`src/rtl/multipath_pkg.sv`:
```
// Shared types, constants and helpers for the multipath channel emulator.
package multipath_pkg;

   typedef enum logic [1:0] {IDLE, ACCUM, FINISH} state_e;

   localparam int          LFSR_W       = 16;
   localparam logic [15:0] DEFAULT_SEED = 16'hACE1;
   localparam int          LFSR_TAP_A   = 15;
   localparam int          LFSR_TAP_B   = 13;
   localparam int          LFSR_TAP_C   = 12;
   localparam int          LFSR_TAP_D   = 10;

   // Ceiling log2 for elaboration-time width arithmetic (clog2(1) = 0).
   function automatic int clog2(input int unsigned v);
      int r;
      r = 0;
      for (int i = 0; i < 32; i++) begin
         if ((64'd1 << i) < 64'(v)) r = i + 1;
      end
      return r;
   endfunction

   // Clamp a wide signed value into the range of a w-bit signed number.
   function automatic logic signed [63:0] saturate(input logic signed [63:0] v,
                                                   input int               w);
      logic signed [63:0] hi;
      logic signed [63:0] lo;
      hi = (64'sd1 <<< (w - 1)) - 64'sd1;
      lo = -(64'sd1 <<< (w - 1));
      if (v > hi) return hi;
      if (v < lo) return lo;
      return v;
   endfunction

endpackage

```
`src/rtl/multipath_channel_p_delay_line.sv`:
```
// Circular symbol buffer: cleared on reset, one write port, one combinational
// read at a symbol offset behind the most recently written entry.
module multipath_channel_p_delay_line #(
   parameter int SYM_W = 2,
   parameter int DEPTH = 16,
   parameter int AW    = 4
) (
   input  logic                    clk_i,
   input  logic                    rst_ni,
   input  logic                    we_i,
   input  logic signed [SYM_W-1:0] wdata_i,
   input  logic        [AW-1:0]    rd_delay_i,
   output logic signed [SYM_W-1:0] rdata_o
);

   logic signed [SYM_W-1:0] mem_q [DEPTH];
   logic        [AW-1:0]    wr_ptr_q;
   logic        [AW-1:0]    rd_addr;

   // Offset 0 addresses the entry written last; AW-bit arithmetic wraps mod DEPTH.
   always_comb begin
      rd_addr = wr_ptr_q - AW'(1) - rd_delay_i;
      rdata_o = mem_q[rd_addr];
   end

   // Store the symbol and advance the write pointer; reset clears every entry.
   always_ff @(posedge clk_i or negedge rst_ni) begin
      if (!rst_ni) begin
         for (int i = 0; i < DEPTH; i++) mem_q[i] <= '0;
         wr_ptr_q <= '0;
      end else if (we_i) begin
         mem_q[wr_ptr_q] <= wdata_i;
         wr_ptr_q        <= wr_ptr_q + AW'(1);
      end
   end

endmodule

```
`src/rtl/multipath_channel_p.sv`:
```
// Multipath channel emulator: per accepted symbol, sums NTAPS delayed, scaled
// and attenuated copies of the symbol stream, optionally adds LFSR noise and
// presents one saturated sample with a single-cycle valid strobe.
module multipath_channel_p
   import multipath_pkg::*;
#(
   parameter  int          SYM_W   = 2,
   parameter  int          OUT_W   = 14,
   parameter  int          DEPTH   = 16,
   parameter  int          NTAPS   = 2,
   parameter  int          AMP     = 436,
   parameter  int          NOISE_W = 8,
   parameter  logic [15:0] SEED    = DEFAULT_SEED,
   localparam int          AW      = clog2(DEPTH)
) (
   input  logic                    clk,
   input  logic                    reset,
   input  logic                    sym_valid,
   input  logic signed [SYM_W-1:0] sym_in,
   input  logic [NTAPS*AW-1:0]     tap_delay,
   input  logic [NTAPS*4-1:0]      tap_shift,
   input  logic                    noise_en,
   output logic                    busy,
   output logic                    out_valid,
   output logic signed [OUT_W-1:0] chan_out,
   output logic                    overrun
);

   localparam int PW    = SYM_W + OUT_W;
   localparam int KW    = (NTAPS > 1) ? clog2(NTAPS) : 1;
   localparam int ACC_W = PW + clog2(NTAPS) + 1;
   localparam int SUM_W = ACC_W + 1;
   localparam logic signed [OUT_W-1:0] AMP_S = OUT_W'(AMP);

   state_e                    state_q, state_d;
   logic        [KW-1:0]      k_q, k_d;
   logic signed [ACC_W-1:0]   acc_q, acc_d;
   logic        [LFSR_W-1:0]  lfsr_q, lfsr_d;
   logic                      overrun_q, overrun_d;
   logic                      out_valid_q, out_valid_d;
   logic signed [OUT_W-1:0]   chan_q, chan_d;
   logic        [NTAPS*AW-1:0] tap_delay_q;
   logic        [NTAPS*4-1:0] tap_shift_q;
   logic                      noise_en_q;

   logic                      accept;
   logic        [AW-1:0]      rd_delay;
   logic        [3:0]         rd_shift;
   logic signed [SYM_W-1:0]   rd_sym;
   logic signed [PW-1:0]      prod;
   logic signed [PW-1:0]      term;
   logic signed [SUM_W-1:0]   noise_ext;
   logic signed [SUM_W-1:0]   sum;
   logic                      lfsr_fb;

   assign accept    = sym_valid && (state_q == IDLE);
   assign busy      = (state_q != IDLE);
   assign out_valid = out_valid_q;
   assign chan_out  = chan_q;
   assign overrun   = overrun_q;

   multipath_channel_p_delay_line #(
      .SYM_W (SYM_W),
      .DEPTH (DEPTH),
      .AW    (AW)
   ) u_delay_line (
      .clk_i      (clk),
      .rst_ni     (reset),
      .we_i       (accept),
      .wdata_i    (sym_in),
      .rd_delay_i (rd_delay),
      .rdata_o    (rd_sym)
   );

   // Datapath for the current tap, the noise term and the pre-saturation sum.
   always_comb begin
      rd_delay  = tap_delay_q[k_q*AW +: AW];
      rd_shift  = tap_shift_q[k_q*4 +: 4];
      prod      = PW'(rd_sym) * PW'(AMP_S);
      term      = prod >>> rd_shift;
      noise_ext = noise_en_q ? {{(SUM_W-NOISE_W){lfsr_q[NOISE_W-1]}}, lfsr_q[NOISE_W-1:0]}
                             : '0;
      sum       = {acc_q[ACC_W-1], acc_q} + noise_ext;
      lfsr_fb   = lfsr_q[LFSR_TAP_A] ^ lfsr_q[LFSR_TAP_B] ^
                  lfsr_q[LFSR_TAP_C] ^ lfsr_q[LFSR_TAP_D];
   end

   // Next-state logic: accept, accumulate one tap per cycle, then publish.
   always_comb begin
      state_d     = state_q;
      k_d         = k_q;
      acc_d       = acc_q;
      lfsr_d      = lfsr_q;
      overrun_d   = overrun_q;
      out_valid_d = 1'b0;
      chan_d      = chan_q;
      if (sym_valid && (state_q != IDLE)) overrun_d = 1'b1;
      case (state_q)
         IDLE: begin
            if (sym_valid) begin
               state_d = ACCUM;
               k_d     = '0;
               acc_d   = '0;
               lfsr_d  = {lfsr_q[LFSR_W-2:0], lfsr_fb};
            end
         end
         ACCUM: begin
            acc_d = acc_q + {{(ACC_W-PW){term[PW-1]}}, term};
            if (k_q == KW'(NTAPS - 1)) state_d = FINISH;
            else                       k_d     = k_q + KW'(1);
         end
         FINISH: begin
            chan_d      = OUT_W'(saturate({{(64-SUM_W){sum[SUM_W-1]}}, sum}, OUT_W));
            out_valid_d = 1'b1;
            state_d     = IDLE;
         end
         default: state_d = IDLE;
      endcase
   end

   // Control and output registers, returned to their idle values by reset.
   always_ff @(posedge clk or negedge reset) begin
      if (!reset) begin
         state_q     <= IDLE;
         k_q         <= '0;
         lfsr_q      <= SEED;
         overrun_q   <= 1'b0;
         out_valid_q <= 1'b0;
         chan_q      <= '0;
      end else begin
         state_q     <= state_d;
         k_q         <= k_d;
         lfsr_q      <= lfsr_d;
         overrun_q   <= overrun_d;
         out_valid_q <= out_valid_d;
         chan_q      <= chan_d;
      end
   end

   // Accumulator and per-symbol configuration snapshot (cleared/loaded on accept).
   always_ff @(posedge clk) begin
      acc_q <= acc_d;
      if (accept) begin
         tap_delay_q <= tap_delay;
         tap_shift_q <= tap_shift;
         noise_en_q  <= noise_en;
      end
   end

endmodule

```
`config.mk`:
```
export PLATFORM = ihp-sg13g2
export DESIGN_NAME = multipath_channel_p
export DESIGN_NICKNAME = d
export VERILOG_FILES = /design/src/rtl/multipath_pkg.sv /design/src/rtl/multipath_channel_p_delay_line.sv /design/src/rtl/multipath_channel_p.sv
export SDC_FILE = /design/constraint.sdc
export NUM_CORES = 1
export LEC_CHECK = 0
export ABC_AREA = 1
export CORE_AREA = 20 20 182 185
export CTS_CLUSTER_SIZE = 8
export DETAILED_ROUTE_END_ITERATION = 10
export DIE_AREA = 0 0 202 205
export DONT_BUFFER_PORTS = 1
export PLACE_DENSITY = 0.73
export SLEW_MARGIN = 20
export SYNTH_ARGS = -nofsm -noshare
export SYNTH_HDL_FRONTEND = slang
export SYNTH_SLANG_ARGS = --single-unit
```
`constraint.sdc`:
```
create_clock -name clk -period 3.9 [get_ports clk]
set_clock_uncertainty 0.15 [all_clocks]
set_input_delay 1.17 -clock clk [delete_from_list [all_inputs] [get_ports clk]]
set_output_delay 1.17 -clock clk [all_outputs]
set_load 0.05 [all_outputs]
```
==> results of run 1 <==
-- metal layers --
| layer | routed length (um) | global-route usage [%] | vias to the layer above |
|---|---|---|---|
| Metal5 | 25 | 0 | - |
| Metal4 | 553 | 0 | 6 |
| Metal3 | 9140 | 11.1 | 102 |
| Metal2 | 9480 | 14.9 | 2330 |
| Metal1 | - | - | 2916 |
-- layout by cell type (no fill, tap or decap), types with 8 or more instances in the layout --
cell and count:
xor2_1 8, nand3_1 53, mux2_1 20, nand2b_1 10, nor2_1 58, buf_1 32
tiehi 35, buf_16 16, a21oi_1 57, nor2b_1 10, nor3_1 10, xnor2_1 33
dfrbpq_1 106, nand2_1 239, o21ai_1 83, nand2_2 44, inv_1 75
-- sequential cells by signal, indices dropped and copies added (netlist names) --
register,count
acc_q,18
chan_out,14
k_q,1
lfsr_q,16
noise_en_q,1
out_valid,1
overrun,1
state_q,2
tap_delay_q,8
tap_shift_q,8
u_delay_line.mem_q,32
u_delay_line.wr_ptr_q,4
-- through the flow --
step	hold slack [ps]	setup WS [ps]
2_1_floorplan	97.0	994
3_3_place_gp	104	478
3_5_place_dp	109	434
4_1_cts	120	407
5_1_grt	128	65.3
6_report	111	447
-- final cells by class --
class | instances | share of cell area, %
multi-input cells | 648 | 46.2
flip-flops and latches | 106 | 40.7
clock buffers | 17 | 5.88
inverters | 72 | 3.15
tie cells | 35 | 1.99
repair buffers | 32 | 1.82
clock inverters | 6 | 0.256
-- what timing repair did --
action / 4_1_cts / 5_1_grt
endpoints found under the setup margin: 0 / 2
setup buffers: 0 / 4
hold endpoints to repair: 0 / 0
-- kinds of logic after synthesis --
group | count (synthesis) | synth area share, %
multiplexers | 20 | 3.08
other | 1 | 0.0616
XOR/XNOR | 41 | 5.05
buffers and inverters | 99 | 5.96
AO/OA/AOI/OAI | 150 | 11.9
AND/OR/NAND/NOR | 437 | 29.9
flip-flops | 106 | 44.1
-- final timing paths --
check / endpoint / slack (ps) / depth (start not counted)
setup / recovery: acc_q[15] / 450 / 37
hold / removal: lfsr_q[15] / 110 / 1
setup reg to reg: acc_q[15] / 450 / 37
hold reg to reg: lfsr_q[15] / 110 / 1
max in group asynchronous: chan_out[13] / 2690 / 0
min in group asynchronous: k_q / 840 / 0
==> flow_summary.json, run 1 <==
{
  "cts_max_path_buffers": 2,
  "drtAntennaViolNets": 0,
  "path_max_fanout": 8,
  "start_util_pct": 45.9,
  "routed_wl_mm": 19.2,
  "ys.flop_type": "dfrbpq_1",
  "layout-drive-gt1-share_pct": 7.75,
  "violations": "max-fanout violations",
  "netlist.area_leader.share_pct": 44.1,
  "clk_pin_slew_ps": 30,
  "cp_common_cell": "nand2_2",
  "maxCapViolCount": 0,
  "pin_count": 39,
  "register_area_mm2": 0.00519,
  "fmax_mhz": 290,
  "avgSynthCellArea_um2": 13.8,
  "die_h_um": 205,
  "tritoncts": "done",
  "cts_max_level": 4,
  "numCtsBuffers": 17,
  "n_tap_cell": 0,
  "n_antenna_cell": 0,
  "path_delay_family": "simple AND/OR/NAND/NOR gates",
  "synth_most_common_cell": "nand2_1",
  "critPathArrivalTime_ps": 3490,
  "grt_pass1_wl_mm": 31.5,
  "ys_seq_elements": 106,
  "route.detailed.drc": 0,
  "dieWidth_um": 202,
  "design.core.area_mm2": 0.0257,
  "row_count": 42,
  "synth.distinct_cells": 31,
  "grtUsageTotal_pct": 6.39,
  "r2r-start": "k_q",
  "slew_viol_final": 0,
  "utilization_pct": 49.6,
  "worst_pin_slew_ps": 375,
  "netlist.top_cell.by_area": "dfrbpq_1",
  "startpoint_type": "flip-flop",
  "synthCells": 854,
  "max_stage_delay_ps": 260,
  "seq_area_frac_synth_pct": 44.1,
  "drt_pass1_iterations": 5,
  "area_delta_synth_final_pct": 8.14,
  "grt_max_degree": 72,
  "ys_top_cells_by_count": "nand2_1 (239), dfrbpq_1 (106), o21ai_1 (83), inv_1 (69), nor2_1 (58)",
  "end_kind": "flip-flop",
  "hpwlAfterDp_mm": 14.5,
  "place_inst": 889,
  "grt_antenna_before_repair": 0,
  "cp.required_ps": 3930,
  "stdcell_area_mm2": 0.0127,
  "path_class": "reg2reg",
  "cts_root_buf": "buf_8",
  "fin_crit_sh_pct": 88.5,
  "clk_latency_ps": 300,
  "gp_congestion": 0.516,
  "period_minus_slack_ps": 3450,
  "hold_violations": 0,
  "status": "finished, violations left",
  "instances_no_fill": 916,
  "worst_path_max_delay_cell": "dfrbpq_1",
  "multi_input_area_mm2": 0.00588,
  "nets": 934,
  "first_global_vias": 5373,
  "crit_start": "k_q",
  "grt.overflow.total": 0,
  "synthTopCellsByArea": "dfrbpq_1 (44%), nand2_1 (15%), o21ai_1 (6.4%)",
  "cts_resized": 0,
  "holdCritStartpoint": "lfsr_q[14]",
  "portBuffers": 0,
  "timing.setup.tns_ps": 0,
  "first_iter_violations": 178,
  "drv_fanout": 1,
  "syn-cell-area_mm2": 0.0118,
  "ctsHoldBuffers": 0,
  "vias_per_cell": 5.84,
  "wl_per_cell_um": 21.0,
  "clock_sinks": 106,
  "setup_viol": 0,
  "max-slew-margin-rel_pct": 85.1,
  "critPathBufInv": 2,
  "place_area_mm2": 0.0119,
  "rsz0062_at_grt": "no",
  "die-area_mm2": 0.0414,
  "vias": 5354,
  "hold_path_class": "reg2reg",
  "fillers": 1523,
  "ys_warn_count": 1
}
Power of run 1 is not shown: default switching activity piles up to over one toggle a cycle in this logic, so the estimate is an artifact.
==> run 2: changes to the inputs <==
--- a/constraint.sdc
+++ b/constraint.sdc
@@ -4,2 +4,2 @@
 set_output_delay 1.17 -clock clk [all_outputs]
-set_load 0.05 [all_outputs]
+set_load 0.01 [all_outputs]
==> run 2 against run 1 <==
Net effect: final area fell by 0.23%; die area stayed put; wire length fell by 0.40%; fmax down 0.30%; register-to-register slack about the same; utilization fell by 0.11 points; count of clock-buffer cells in the layout unchanged; the run still ends with max-fanout violations unresolved; first-iteration DRC count is 52% higher.
==> flow_summary.json, run 2 (same netlist as run 1, synthesis figures left out) <==
{
  "status": "finished, violations left",
  "violations": "max-fanout violations",
  "max_stage_delay_ps": 260,
  "nets": 930,
  "hold_path_class": "reg2reg",
  "maxCapViolCount": 0,
  "grtUsageTotal_pct": 6.41,
  "pin_count": 39,
  "fillers": 1508,
  "cp_common_cell": "nand2_2",
  "r2r-start": "k_q",
  "hpwlAfterDp_mm": 14.6,
  "portBuffers": 0,
  "timing.setup.tns_ps": 0,
  "routed_wl_mm": 19.1,
  "die_h_um": 205,
  "dieWidth_um": 202,
  "startpoint_type": "flip-flop",
  "max_flop_register": "u_delay_line.mem_q",
  "route.detailed.drc": 0,
  "grt_max_degree": 72,
  "drv_fanout": 1,
  "fmax_mhz": 289,
  "critPathArrivalTime_ps": 3490,
  "cts_max_level": 4,
  "n_antenna_cell": 0,
  "fin_crit_sh_pct": 88.8,
  "design.core.area_mm2": 0.0257,
  "grt.overflow.total": 0,
  "worst_r2r_endpoint": "acc_q[16]",
  "path_class": "reg2reg",
  "vias": 5349,
  "first_global_vias": 5376,
  "period_minus_slack_ps": 3460,
  "min_path_cells": 1,
  "wl_metal3_mm": 9.13,
  "setup_viol": 0,
  "clk_latency_ps": 310,
  "max-slew-margin-rel_pct": 84.9,
  "first_iter_violations": 270,
  "ctsHoldBuffers": 0,
  "cts_resized": 0,
  "cp.required_ps": 3930,
  "n_tap_cell": 0,
  "hold_violations": 0,
  "path_max_fanout": 8,
  "start_util_pct": 45.9,
  "post-place-ws_ps": 455,
  "row_count": 42,
  "routed.top_layer": "Metal5",
  "numCtsBuffers": 17,
  "rsz0062_at_grt": "no",
  "ff2ff_setup_slack_ps": 440,
  "setup.worst_path.end": "acc_q[16]",
  "end_kind": "flip-flop",
  "reg2reg_depth": 38,
  "cts_max_path_buffers": 2,
  "drtAntennaViolNets": 0,
  "setup_slack_ps": 436,
  "slew_viol_final": 0,
  "grt_pass1_wl_mm": 31.7,
  "wl_per_cell_um": 21.0,
  "worst_path_max_delay_cell": "dfrbpq_1",
  "metal2Wirelength_mm": 9.48,
  "clock_sinks": 106,
  "gp_congestion": 0.516,
  "layout_common_cells": "nand2_1 (239), dfrbpq_1 (106), o21ai_1 (83)",
  "tritoncts": "done",
  "layout-drive-gt1-share_pct": 7.79,
  "top_regs": "u_delay_line.mem_q (32), acc_q (18), lfsr_q (16)",
  "drt_pass1_iterations": 4,
  "layout_commonest_cell": "nand2_1",
  "clk_pin_slew_ps": 30,
  "post-cts-setup-buffer-count": 0,
  "vias_per_cell": 5.87,
  "metal4WireLength_um": 489,
  "place_inst": 889,
  "instances_no_fill": 912,
  "area_delta_synth_final_pct": 7.90,
  "largest_register_ffs": 32,
  "grt_antenna_before_repair": 0,
  "cts_root_buf": "buf_8",
  "die-area_mm2": 0.0414,
  "crit_start": "k_q",
  "hold_ws_ps": 123,
  "worst_pin_slew_ps": 378
}
==> run 2: through the flow <==
| stage | util (%) | area [um2] |
|---|---|---|
| 2_1_floorplan | - | 12000 |
| 3_3_place_gp | 46.5 | 11900 |
| 3_5_place_dp | 46.5 | 11900 |
| 4_1_cts | 49.5 | 12700 |
| 5_1_grt | 49.5 | 12700 |
| 6_report | 49.5 | 12700 |
==> run 2: area by class of cell <==
type	count	area, um2	area share (%)
clock buffer	17	749	5.89
clock inverter	6	32.7	0.257
inverter	72	401	3.15
multi-input combinational	648	5880	46.3
sequential	106	5190	40.8
tie	35	254	2.00
timing repair buffer	28	203	1.60
==> run 2: worst min-delay path by stage <==
stage	endpoint	start	slack, ps
finish	lfsr_q[15]	lfsr_q[14]	120
global route	lfsr_q[8]	lfsr_q[7]	150
CTS	lfsr_q[12]	lfsr_q[11]	130
detailed placement	lfsr_q[12]	lfsr_q[11]	110
global placement	lfsr_q[15]	lfsr_q[14]	100
floorplan	lfsr_q[10]	lfsr_q[9]	100
==> run 2: routing by layer <==
metal	track usage [%]	vias to the layer above
Metal1	-	2906
Metal4	0.0538	4
Metal2	14.8	2344
Metal5	0	-
Metal3	11.2	95
==> run 2: worst max-delay path: cells and delay by family, from the launching register on <==
| kind | cells | cell delay (ps) |
|---|---|---|
| and+or+nand+nor | 34 | 2480 |
| buffers and inverters | 2 | 280 |
| DFF | 1 | 260 |
| AOI/OAI and AO/OA | 2 | 200 |
Power of run 2 is left out for the same reason.
==> run 3: changes to the inputs <==
PLACE_DENSITY = unset   (was 0.73)
==> run 3 against run 2 <==
Net effect: the flow still finishes with violations (max-fanout violations); critical path depth stayed put; flip-flop and latch count is the same; final area is 0.17% higher; hold slack lost 4.8 ps; sequential share of layout area down 0.070 points; first-iteration DRC count fell by 1.1%; worst setup slack better by 56 ps; global-route usage grew 0.12 points; count of clock-buffer cells in the layout stayed put.
==> flow_summary.json, run 3 (same netlist as run 1, synthesis figures left out) <==
{
  "route.detailed.drc": 0,
  "critPathBufInv": 2,
  "slew_viol_final": 0,
  "register_area_mm2": 0.00519,
  "cts_resized": 0,
  "worst_pin_slew_ps": 443,
  "end_kind": "flip-flop",
  "ctsHoldBuffers": 0,
  "critPathArrivalTime_ps": 3450,
  "grt_max_degree": 72,
  "hpwlAfterDp_mm": 14.9,
  "dieWidth_um": 202,
  "gr-max-usage-layer": "Metal2",
  "die-area_mm2": 0.0414,
  "startpoint_type": "flip-flop",
  "utilization_pct": 49.6,
  "clock_sinks": 106,
  "gp_congestion": 0.507,
  "fin_crit_sh_pct": 87.4,
  "drtAntennaViolNets": 0,
  "path_class": "reg2reg",
  "start_util_pct": 45.9,
  "grt_antenna_before_repair": 0,
  "hold_path_class": "reg2reg",
  "setup_viol": 0,
  "hold_violations": 0,
  "cp.required_ps": 3940,
  "maxCapViolCount": 0,
  "cts_max_level": 4,
  "vias_per_cell": 5.78,
  "max_stage_delay_ps": 270,
  "violations": "max-fanout violations",
  "post-cts-setup-buffer-count": 0,
  "top_regs": "u_delay_line.mem_q (32), acc_q (18), lfsr_q (16)",
  "status": "finished, violations left",
  "grt_pass1_wl_mm": 31.9,
  "path_delay_family": "simple AND/OR/NAND/NOR gates",
  "grtUsagemetal2_pct": 14.6,
  "fmax_mhz": 293,
  "drt_pass1_iterations": 4,
  "max_flop_register": "u_delay_line.mem_q",
  "n_antenna_cell": 0,
  "pin_count": 39,
  "design.core.area_mm2": 0.0257,
  "multi_input_area_mm2": 0.00588,
  "layout_commonest_cell": "nand2_1",
  "first_iter_violations": 267,
  "worst_path_max_delay_cell": "dfrbpq_1",
  "die_h_um": 205,
  "n_tap_cell": 0,
  "nets": 932,
  "grtUsageTotal_pct": 6.53,
  "timing.setup.tns_ps": 0,
  "area_delta_synth_final_pct": 8.08,
  "layout-drive-gt1-share_pct": 7.88,
  "tritoncts": "done",
  "grt.overflow.total": 0,
  "fillers": 1485,
  "first_global_vias": 5443,
  "drv_fanout": 1,
  "clk_latency_ps": 300,
  "cts_max_path_buffers": 2,
  "routed_wl_mm": 19.2,
  "row_count": 42,
  "cp_common_cell": "nand2_2",
  "place_inst": 888,
  "cts_root_buf": "buf_8",
  "largest_register_ffs": 32,
  "grt_use_metal4_pct": 0,
  "vias": 5282,
  "metal3_usage_pct": 11.8,
  "instances_no_fill": 914,
  "max-slew-margin-rel_pct": 82.3,
  "wl_per_cell_um": 21.0,
  "portBuffers": 0,
  "numCtsBuffers": 17,
  "layout_common_cells": "nand2_1 (239), dfrbpq_1 (106), o21ai_1 (83)",
  "rsz0062_at_grt": "no",
  "clk_pin_slew_ps": 30,
  "period_minus_slack_ps": 3410,
  "path_max_fanout": 8
}
run 3: final cells by class:
class | count | area share (%)
clock buffers | 17 | 5.88
clock inverters | 6 | 0.256
inverters | 72 | 3.15
multi-input cells | 648 | 46.2
flip-flops and latches | 106 | 40.8
tie cells | 35 | 1.99
repair buffers | 30 | 1.77
run 3: worst paths after layout:
kind	start	to	slack, ps	depth (start not counted)
setup / recovery	k_q	acc_q[17]	490	38
hold / removal	lfsr_q[14]	lfsr_q[15]	120	1
setup reg to reg	k_q	acc_q[17]	490	38
hold reg to reg	lfsr_q[14]	lfsr_q[15]	120	1
max in group asynchronous	reset	chan_out[13]	2720	0
min in group asynchronous	reset	u_delay_line.wr_ptr_q[1]	820	0
run 3: per-layer routing:
layer | up-vias | part of all wire, % | wire length (um)
Metal5 | - | 0 | 0
Metal4 | 0 | 1.8 | 343
Metal3 | 64 | 50 | 9670
Metal2 | 2311 | 48 | 9170
Metal1 | 2907 | - | -
run 3: worst register-to-register path, delay by kind of cell, from the launching register on:
| kind | cells | stage delay [ps] |
|---|---|---|
| flops | 1 | 270 |
| compound gates | 2 | 190 |
| buf+inv | 2 | 260 |
| simple gates | 34 | 2410 |
run 3: through the flow:
stage | instance area [um2] | setup WS (ps) | hold WS (ps)
floorplan | 12000 | 994 | 97.0
global placement | 11900 | 501 | 103
detailed placement | 11900 | 421 | 108
CTS | 12700 | 382 | 118
global route | 12700 | 108 | 140
finish | 12700 | 492 | 118
Power of run 3 is left out for the same reason.
